===== src/rtl/memory_bus_arbiter.sv =====
// Arbitrates NUM_PORTS upstream requesters onto one downstream request channel
// through a single-entry output register, and routes ID-tagged responses back.
module memory_bus_arbiter #(
  parameter int NUM_PORTS       = 4,
  parameter int DATA_WIDTH      = 24,
  parameter int ADDRESS_WIDTH   = 32,
  parameter int MASTER_ID_WIDTH = 8,
  parameter int BASE_ID         = 0,
  parameter int ROUND_ROBIN     = 1
) (
  input  logic                               clock,
  input  logic                               reset,
  input  logic [NUM_PORTS*ADDRESS_WIDTH-1:0] upMsAddress,
  input  logic [NUM_PORTS*DATA_WIDTH-1:0]    upMsData,
  input  logic [NUM_PORTS-1:0]               upMsWrite,
  input  logic [NUM_PORTS-1:0]               upMsValid,
  output logic [NUM_PORTS-1:0]               upMsReady,
  output logic [DATA_WIDTH-1:0]              upSmData,
  output logic [NUM_PORTS-1:0]               upSmValid,
  input  logic [NUM_PORTS-1:0]               upSmReady,
  output logic [MASTER_ID_WIDTH-1:0]         msID,
  output logic [ADDRESS_WIDTH-1:0]           msAddress,
  output logic [DATA_WIDTH-1:0]              msData,
  output logic                               msWrite,
  output logic                               msValid,
  input  logic                               msReady,
  input  logic [MASTER_ID_WIDTH-1:0]         smID,
  input  logic [DATA_WIDTH-1:0]              smData,
  input  logic                               smValid,
  output logic                               smReady,
  output logic                               dropped
);

  localparam int PTR_W = $clog2(NUM_PORTS);
  localparam logic [NUM_PORTS-1:0] ONE_HOT0 = NUM_PORTS'(1);

  logic [PTR_W-1:0]           rr_ptr;
  logic [PTR_W-1:0]           grant_idx;
  logic [PTR_W-1:0]           cand;
  logic                       grant_any;
  logic                       can_accept;
  logic                       take;
  int                         arb_start;

  logic                       vld_p1;
  logic [MASTER_ID_WIDTH-1:0] id_p1;
  logic [ADDRESS_WIDTH-1:0]   addr_p1;
  logic [DATA_WIDTH-1:0]      data_p1;
  logic                       wr_p1;

  logic                       sm_hit;
  logic [PTR_W-1:0]           sm_port;
  logic                       drop_now;
  logic                       dropped_p1;

  // Arbitration: round-robin searches from the port after the last grant,
  // fixed priority always searches from port 0.
  always_comb begin
    grant_any = 1'b0;
    grant_idx = '0;
    cand      = '0;
    arb_start = (ROUND_ROBIN != 0) ? ((int'(rr_ptr) + 1) % NUM_PORTS) : 0;
    for (int k = 0; k < NUM_PORTS; k++) begin
      cand = PTR_W'((arb_start + k) % NUM_PORTS);
      if (!grant_any && upMsValid[cand]) begin
        grant_any = 1'b1;
        grant_idx = cand;
      end
    end
  end

  // The register is free when empty or when its current entry drains this cycle.
  assign can_accept = reset && (!vld_p1 || msReady);
  assign take       = can_accept && grant_any;
  assign upMsReady  = take ? (ONE_HOT0 << grant_idx) : '0;

  // Stage p1: downstream request register
  always_ff @(posedge clock or negedge reset) begin
    if (!reset) begin
      vld_p1  <= 1'b0;
      id_p1   <= '0;
      addr_p1 <= '0;
      data_p1 <= '0;
      wr_p1   <= 1'b0;
      rr_ptr  <= PTR_W'(NUM_PORTS - 1);
    end else begin
      if (take) begin
        vld_p1  <= 1'b1;
        id_p1   <= MASTER_ID_WIDTH'(BASE_ID + int'(grant_idx));
        addr_p1 <= upMsAddress[grant_idx*ADDRESS_WIDTH +: ADDRESS_WIDTH];
        data_p1 <= upMsData[grant_idx*DATA_WIDTH +: DATA_WIDTH];
        wr_p1   <= upMsWrite[grant_idx];
        rr_ptr  <= grant_idx;
      end else if (msReady) begin
        vld_p1  <= 1'b0;
      end
    end
  end

  assign msValid   = vld_p1;
  assign msID      = id_p1;
  assign msAddress = addr_p1;
  assign msData    = data_p1;
  assign msWrite   = wr_p1;

  // Response decode: match smID against each port's bus ID.
  always_comb begin
    sm_hit  = 1'b0;
    sm_port = '0;
    for (int i = 0; i < NUM_PORTS; i++) begin
      if (smID == MASTER_ID_WIDTH'(BASE_ID + i)) begin
        sm_hit  = 1'b1;
        sm_port = PTR_W'(i);
      end
    end
  end

  assign upSmData  = smData;
  assign upSmValid = (sm_hit && smValid) ? (ONE_HOT0 << sm_port) : '0;
  // Unroutable responses are always accepted so they cannot block the channel.
  assign smReady   = reset && (sm_hit ? upSmReady[sm_port] : 1'b1);
  assign drop_now  = reset && smValid && !sm_hit;

  // Stage p1: drop indication
  always_ff @(posedge clock or negedge reset) begin
    if (!reset) begin
      dropped_p1 <= 1'b0;
    end else begin
      dropped_p1 <= drop_now;
    end
  end

  assign dropped = dropped_p1;

endmodule


===== config.mk =====
export PLATFORM = ihp-sg13g2
export DESIGN_NAME = memory_bus_arbiter
export DESIGN_NICKNAME = d
export VERILOG_FILES = /design/src/rtl/memory_bus_arbiter.sv
export SDC_FILE = /design/constraint.sdc
export NUM_CORES = 1
export LEC_CHECK = 0
export ABC_AREA = 0
export BUFFER_PORTS_ARGS = -buffer_cell sg13g2_buf_2
export CAP_MARGIN = 20
export CORE_MARGIN = 20
export CORE_UTILIZATION = 40
export CTS_CLUSTER_SIZE = 4
export DETAILED_ROUTE_END_ITERATION = 12
export GPL_TIMING_DRIVEN = 0
export PLACE_DENSITY = 0.85
export SLEW_MARGIN = 5
export SYNTH_ARGS = -nofsm -noshare
export SYNTH_HDL_FRONTEND = slang
export SYNTH_SLANG_ARGS = --single-unit

===== constraint.sdc =====
create_clock -name clock -period 3.2 [get_ports clock]
set_clock_uncertainty 0.05 [all_clocks]
set_input_delay 0.16 -clock clock [delete_from_list [all_inputs] [get_ports clock]]
set_output_delay 0.16 -clock clock [all_outputs]
set_load 0.02 [all_outputs]

==> results of run 1 <==
[metal layers]
layer | wire (µm) | track usage [%] | vias to the layer above
Metal5 | 0 | 0 | -
Metal2 | 14880 | 30.32 | 2420
Metal3 | 12780 | 18.94 | 183
Metal1 | - | - | 2593
Metal4 | 1245 | 0.04401 | 0
[sequential cells by signal, indices dropped and copies added (netlist names)]
register	cells
msID	2
msAddress	32
rr_ptr	2
msValid	1
dropped	1
msData	24
msWrite	1
[critical path, delay by kind of cell, from the launching register on]
kind                   cells  cell delay (ps)
AO/OA/AOI/OAI              4              410
buffers and inverters      7             1270
flip-flops                 1              180
AND/OR/NAND/NOR            1               90
[layout make-up]
class                      count  area (µm²)
clock inverter                 1       5.443
timing repair buffer         429        4101
inverter                       6       32.66
buffer                        74       760.2
tie                            6       43.55
multi-input combinational    301        3525
sequential                    63        3086
clock buffer                  17       391.9
fill                         918        6026
[logic make-up after synthesis]
logic type / Yosys count / synth area share, %
other: 1 / 0.09796
AOI/OAI and AO/OA: 170 / 24.33
muxes: 59 / 14.72
and+or+nand+nor: 72 / 8.498
DFF: 63 / 41.66
buffers and inverters: 80 / 10.70
[final timing paths]
check                             start       endpoint  slack, ps  cells after the start
max                           rr_ptr[0]     msData[16]       1070                     12
min                        upMsData[82]     msData[10]         10                      3
max reg2reg                   rr_ptr[0]     msData[16]       1070                     12
min reg2reg                     msID[0]        msID[0]        240                      2
max in group asynchronous         reset  msAddress[10]       2130                      5
min in group asynchronous         reset  msAddress[24]        110                      2
[synthesized netlist by cell type, types with 5 or more instances]
cell type | number | area, µm²
sg13g2_a21oi_1 | 25 | 226.8
sg13g2_buf_4 | 5 | 72.58
sg13g2_buf_2 | 22 | 199.6
sg13g2_nand2b_1 | 5 | 45.36
sg13g2_buf_1 | 38 | 275.8
sg13g2_nor3_1 | 6 | 54.43
sg13g2_inv_1 | 6 | 32.66
sg13g2_a22oi_1 | 79 | 857.0
sg13g2_buf_8 | 9 | 212.3
sg13g2_o21ai_1 | 43 | 390.1
sg13g2_nor2_1 | 21 | 152.4
sg13g2_mux2_1 | 58 | 1052
sg13g2_nor2b_1 | 22 | 199.6
sg13g2_dfrbpq_1 | 63 | 3086
sg13g2_a221oi_1 | 20 | 290.3
[stage by stage]
step	instance area, µm²	setup WS [ps]
4_1_cts	11820	1114
3_5_place_dp	10880	1313
3_3_place_gp	10520	1165
6_report	11950	1074
5_1_grt	11950	933.6
2_1_floorplan	7448	1949
[power by group through the flow]
stage / clock [W] / sequential, W / combinational, W
final: 0.000589 / 0.00143 / 0.00116
after global routing: 0.000634 / 0.00145 / 0.00125
after CTS: 0.000601 / 0.00143 / 0.00115
after detailed placement: 0 / 0.00143 / 0.00111
after global placement: 0 / 0.00143 / 0.00105
after floorplan: 0 / 0.00155 / 0.000515
==> summary.md, run 1 <==
The flow ran to the end, but the final reports show violations. The final reports fail on fanout limit. The library cell used most frequently in the layout, excluding fill and tap cells, is sg13g2_buf_2.

STA classifies the critical path startpoint as a flop. The initial utilization of the core area, before any placement, comes to 41.24%. The tools report the clock network latency to the later pin of the worst-skew pair as 320 ps.

The logs give 0 for the final number of max-transition violations and 66.47% for the final standard cell utilization of the core. The worst-case IR drop observed on VDD is 3391 µV. The path class of the tightest hold or removal check is in2reg. The floorplan step defined a die boundary enclosing 31020 µm². At the end of routability-driven placement, the weighted congestion stood at 0.6535. The number of placed cells counting well taps is 838. After clock tree synthesis, the clock-pin slew on the worst setup and hold paths is 30 ps. The logs give 0 for the total setup violations reported at the end of the flow and 0 for the number of buffers added for setup after CTS. The tool flagged a number of max-cap violations equal to 0. For the internal power of the cells, the log shows 0.002300 W. Combined global-route utilization of all metal layers: 11.99%. The total overflow left after global routing is 0. Max-fanout violation count: 1.

The run gives 5392 as the number of global-route vias before repair. The critical path goes through buf_2, buf_1, o21ai_1, a22oi_1, nor2b_1, buf_4, buf_1, buf_2, buf_1, a22oi_1, dlygate4sd3_1, o21ai_1. Port buffering added 339 buffers.

The worst path in the final design needs a cycle of 2126 ps, including I/O delays and setup. For the level count of the clock H-tree, the log shows 4. The worst-path maximum fanout is 8, and the number of placement rows is 35. Net switching is 27.63% of the power. Of the total power, registers draw 45.0%. In this run the horizontal extent of the chip is 176.1 µm.

The worst setup path is of the reg2reg kind. The analysis attributes to net switching a power of 0.0008782 W. The first global-routing pass estimated 41140 µm of wire.

Across all hold checks on the routed design, the worst slack comes to 10.57 ps. The peak clock frequency supported by timing is 470.3 MHz, and the number of unique standard cell types used by synthesis is 28. The share of the Yosys chip area taken by registers is 41.66%. Worst stage delay on the critical path: 400 ps. The power share of the clock group is 18.5%, and the post-layout total power is 0.003179 W. After technology mapping, the gate count stands at 445. The routed wire length was 28910 µm.

After clock tree synthesis, the flow added hold-fix buffers numbering 33. The cell type of the slowest stage on the worst timing path is sg13g2_dlygate4sd3_1. The number of resized instances in the post-cts repair step is 0, and the power density of the placed cells is 266.1 nW/µm². The final-report hold violation count was 0; the number of buffers added by the clock tree synthesis step was 17. The finished layout holds 897 standard cells, fillers aside. The nature of the critical path endpoint is a flop.

Mean post-synth cell area: 16.66 µm². 0 antenna diodes ended up in the layout. For the length of the first detailed-routing pass in iterations, the log shows 5.

For the worst setup path, the data required time is 3340 ps. The count of nets after finishing was 1170; the first-iteration detailed-routing DRC count was 320. Counting stages on the worst path, the most repeated cell is sg13g2_buf_1.

The final route contains 5196 vias. After floorplanning, the core was sized to cover 17970 µm². Pin placement for this block handled 372 I/O pins. The half-perimeter wire length after placement is 23860 µm. The clock passes through at most 2 buffers. Setup total negative slack on the finished layout was measured at 0 ps.

The residual antenna-violating net count after detailed routing is 0. Combinational logic burns 36.5% of the power. The root buffer cell chosen for the clock tree is sg13g2_buf_4. After detailed routing, the average wire length per cell comes to 32.23 µm.

Entering global routing, the biggest net connects 17 pins. The actual transition at the worst max-transition pin works out to 250.2 ps. After detailed routing, the number of remaining DRC violations is 0. The worst pin sits at a relative slew slack of 90.02%. The fraction of final layout cells sized beyond drive strength 1 was 44.04%; the initial antenna violation count was 0. Synthesis-to-layout area growth: 61.17%. The overall die height is 176.1 µm, and the cell area after synthesis is 7412 µm². Clock tree synthesis found a total of 63 sinks. Setup repair after global routing left no endpoint under its margin. Leaving out fill and tap cells, the most frequent cells in the layout are sg13g2_buf_2 (361), sg13g2_buf_1 (87), sg13g2_a22oi_1 (79), sg13g2_dfrbpq_1 (63), sg13g2_mux2_1 (58).

The mean number of vias per cell is 5.793. The ratio of final minimum period to clock period was 66.44%. The predominant post-synthesis flop cell is sg13g2_dfrbpq_1. The tools report the critical path data arrival time as 2270 ps.

The number of synthesis warnings is 1, and the static power due to leakage is 479.3 nW. TritonCTS built the clock tree. The number of flip-flops and latches in the synthesized netlist works out to 63. The flow inserted 0 tap cells.
(Power assumes the default switching activity.)
==> run 2: changes to the inputs <==
--- a/config.mk
+++ b/config.mk
@@ -9,7 +9,7 @@
 export BUFFER_PORTS_ARGS = -buffer_cell sg13g2_buf_2
 export CAP_MARGIN = 20
 export CORE_MARGIN = 20
-export CORE_UTILIZATION = 40
+export CORE_UTILIZATION = 38
 export CTS_CLUSTER_SIZE = 4
 export DETAILED_ROUTE_END_ITERATION = 12
 export GPL_TIMING_DRIVEN = 0
==> constraint.sdc (replaced) <==
create_clock -name clock -period 1.9 [get_ports clock]
set_clock_uncertainty 0.05 [all_clocks]
set_input_delay 0.095 -clock clock [delete_from_list [all_inputs] [get_ports clock]]
set_output_delay 0.095 -clock clock [all_outputs]
set_load 0.02 [all_outputs]
==> run 2 against run 1 <==
The flow still finishes with violations (fanout limit). Combinational power is 80% higher. First-iteration DRC count up 20%. Clock power grew to 3.0 times the previous value. Register-to-register slack worse by 890 ps. Critical path depth is 2 lower. Clock-buffer cell count unchanged. Flip-flop and latch count stayed put. Sequential power up 69%. Sequential share of layout area shrank 2.5 points. Worst hold slack lost 5.3 ps. Core utilization grew 3.3 points. Largest cell class unchanged.
==> summary.md, run 2 (synthesis gave the netlist of run 1 again) <==
The worst ir drop on vdd was 6126 µV (+81%); the routed wire length was 32170 µm (+11%). The part of the total power dissipated in sequential elements came out at 38.6% (-6.4 points). The largest net degree at the start of global routing was 17 (unchanged).

The depth of the worst register-to-register path is 10 (-2), and the number of cells in the finished layout apart from fillers is 953 (+6.2%). The standard cell core area was 18940 µm² (+5.4%); the final number of max-transition violations was 0 (unchanged). Setup repair after global routing left no endpoint under its margin. The number of buffers added by the clock tree synthesis step was 17 (unchanged). The reg-to-reg setup timing slack is 180 ps (-890 ps).

For the well tap count, the log shows 0 (unchanged). Of the available clock period, the critical path in the final layout requires 92.29%. The run gives 1610 ps (-660 ps) as the critical path data arrival time.

The worst-path maximum fanout works out to 8 (unchanged). The actual transition at the worst max-transition pin came out at 260.1 ps (+9.964 ps). The average wire per standard cell is 33.75 µm (+4.7%), and the residual overflow from global routing is 0 (unchanged).

In this design, the largest share of critical-path delay is due to buffers and inverters. For this design, the slowest cell found on the critical path is sg13g2_dfrbpq_1. For the static power due to leakage, the log shows 500.0 nW (+4.3%). The final-report hold violation count came out at 0 (unchanged).

STA classifies the critical path endpoint as an output port. Walking the worst path, the cells encountered are buf_2, buf_2, nand3b_1, nand4_1, buf_4, buf_2, buf_2, nor2_1, and2_1, buf_2. First-iteration detailed-routing DRC count: 385 (+20%). Number of buffers between clock root and the deepest sink: 2 (unchanged).

The post-detailed-route DRC marker count came out at 0 (unchanged). The number of logic stages on the critical path including buffering came out at 10 (-2). The logs give 0 (unchanged) for the max-capacitance violation count and 5 (unchanged) for the length of the first detailed-routing pass in iterations. The combined global-route utilization of all metal layers is 12.78% (+0.79 points), and the internal power of the cells is 0.004594 W (+100%).

The placed instance area was 10870 µm² (about the same); the sequential cell area in the final layout was 3086 µm² (unchanged). The worst hold-check slack came out at 5.278 ps (-5.289 ps). The checks that failed: fanout limit. The worst stage delay on the critical path was 180 ps (-220 ps); the via total after detailed routing was 5613 (+8.0%). Number of placement rows: 36 (+2.9%). The worst setup path category was reg2out.

The tools report the global placement routability congestion as 0.6330 (-3.1%). Width of the die: 179.7 µm (+2.0%). The worst register-to-register path begins at rr_ptr[0].

The switching part of the total is 26.35% (-1.3 points). The top cell types in the final layout, fill and taps aside, are sg13g2_buf_2 (367), sg13g2_dlygate4sd3_1 (95), sg13g2_buf_1 (81), sg13g2_a22oi_1 (79), sg13g2_dfrbpq_1 (63). The post-route setup TNS was 0 ps (unchanged); the half-perimeter wire length after placement was 23810 µm (-0.22%). Switching component of the power: 0.001644 W (+87%). The count of pins on the block boundary is 372 (unchanged), and the number of global-route vias before repair is 5696 (+5.6%). The capturing point of the worst reg2reg path is msData[11]. The most critical setup path has its endpoint at upMsReady[3].

The clock network latency to the later pin of the worst-skew pair was 300 ps (-20 ps); the number of diodes added for antenna fixing was 0 (unchanged). For the data required time at the worst endpoint, the log shows 1750 ps (-1590 ps). The area growth from synthesis to layout is 78.43%.

The power density of the placed cells was 471.7 nW/µm² (+77%). The fraction of final layout cells sized beyond drive strength 1 is 42.29% (-1.7 points), and the residual antenna-violating net count after detailed routing is 0 (unchanged). For the number of clock sinks seen by CTS, the log shows 63 (unchanged). The flip-flop count of the largest register, all copies and words added works out to 32 (unchanged). The run gives 1 (unchanged) as the max-fanout violation count.

Part of the power in combinational logic: 33.4% (-3.1 points). The most used cell along the critical path was sg13g2_buf_2. The tools report the initial standard-cell utilization of the core as 39.13% (-2.1 points).

The tools report the level count of the clock H-tree as 4 (unchanged). The tools report the area of all placed cells without fillers as 13230 µm² (+11%). TritonCTS built the clock tree. The run gives 89.63% (-0.40 points) as the worst slew margin relative to its limit. The run finished, with violations left.

The post-layout minimum cycle time works out to 1753 ps. The most common cell after layout, fill and taps aside was sg13g2_buf_2. The total die area was 32280 µm² (+4.1%); the wire length of the first global-routing pass was 44610 µm (+8.4%).

The min-delay analysis places its worst path in the category in2reg. The power share of the clock group was 27.9% (+9.4 points). The initial antenna violation count is 0 (unchanged). Timing would allow up to 570.3 MHz. For the total setup violations reported at the end of the flow, the log shows 0 (unchanged). CTS placed an instance of sg13g2_buf_8 at the clock tree root.

The clock transition at the registers of the reported paths is 30 ps (about the same). For the area of the multi-input gates, the log shows 3525 µm² (unchanged). The worst setup path is launched from a flop. For the count of nets after finishing, the log shows 1226 (+4.8%). The number of placed cells counting well taps came out at 837 (-0.12%). Number of input and output port buffers inserted: 339 (unchanged). Tracing the worst setup path back leads to its startpoint at rr_ptr[0]. The count of filler cells inserted in the layout is 860 (-6.3%).

The total buffers and inverters traversed by the critical path was 6 (-1); the overall die height was 179.7 µm (+2.0%). The mean number of vias per cell works out to 5.890 (+1.7%).
-- run 2: how the worst min path moves through the flow --
stage | from | to | slack [ps] | cells after the start
2_1_floorplan | reset | dropped | 130 | 2
3_3_place_gp | smValid | dropped | 210 | 3
3_5_place_dp | smValid | dropped | 210 | 3
4_1_cts | upMsAddress[81] | msAddress[17] | 0.2 | 3
5_1_grt | upMsData[56] | msData[8] | 0.6 | 3
6_report | upMsData[56] | msData[8] | 5 | 3
-- run 2: worst register-to-register path, delay by kind of cell (launching register included) --
| family | cells | stage delay [ps] |
|---|---|---|
| DFF | 1 | 170 |
| AOI/OAI and AO/OA | 4 | 370 |
| and+or+nand+nor | 1 | 80 |
| buffers and inverters | 5 | 890 |
-- run 2: layout make-up --
| class | count | area share [%] |
|---|---|---|
| buffer | 74 | 5.762 |
| clock buffer | 17 | 5.666 |
| clock inverter | 1 | 0.04116 |
| inverter | 6 | 0.2469 |
| multi-input combinational | 301 | 26.66 |
| sequential | 63 | 23.34 |
| tie | 6 | 0.3293 |
| timing repair buffer | 485 | 37.96 |
-- run 2: per-layer routing --
layer / vias up / routed length [µm] / track usage (%)
Metal1: 2705 / - / -
Metal2: 2640 / 16540 / 32.69
Metal3: 265 / 13570 / 19.37
Metal4: 3 / 2032 / 0.6232
Metal5: - / 16 / 0
-- run 2: power by group through the flow --
stage          Sequential [W]  Clock, W  Combinational, W
2_1_floorplan         0.00261         0          0.000867
3_3_place_gp          0.00241         0           0.00178
3_5_place_dp          0.00241         0           0.00187
4_1_cts               0.00240   0.00175           0.00204
5_1_grt               0.00243   0.00181           0.00224
6_report              0.00241   0.00174           0.00209
-- run 2: repair_timing --
action	CTS	global route
hold buffers	91	4
pin swaps	1	1
setup endpoints to repair	1	36
setup buffers	0	3
resized for setup	0	10
hold endpoints to repair	53	4
-- run 2: per-stage QoR --
| step | power [W] | setup slack, ps | utilization, % |
|---|---|---|---|
| after CTS | 0.006194 | 3.840 | 69.22 |
| after global placement | 0.004186 | -34.67 | 55.56 |
| after global routing | 0.006475 | 4.136 | 69.82 |
| after floorplan | 0.003481 | 656.7 | - |
| final | 0.006239 | 146.6 | 69.82 |
| after detailed placement | 0.004283 | 76.19 | 57.39 |
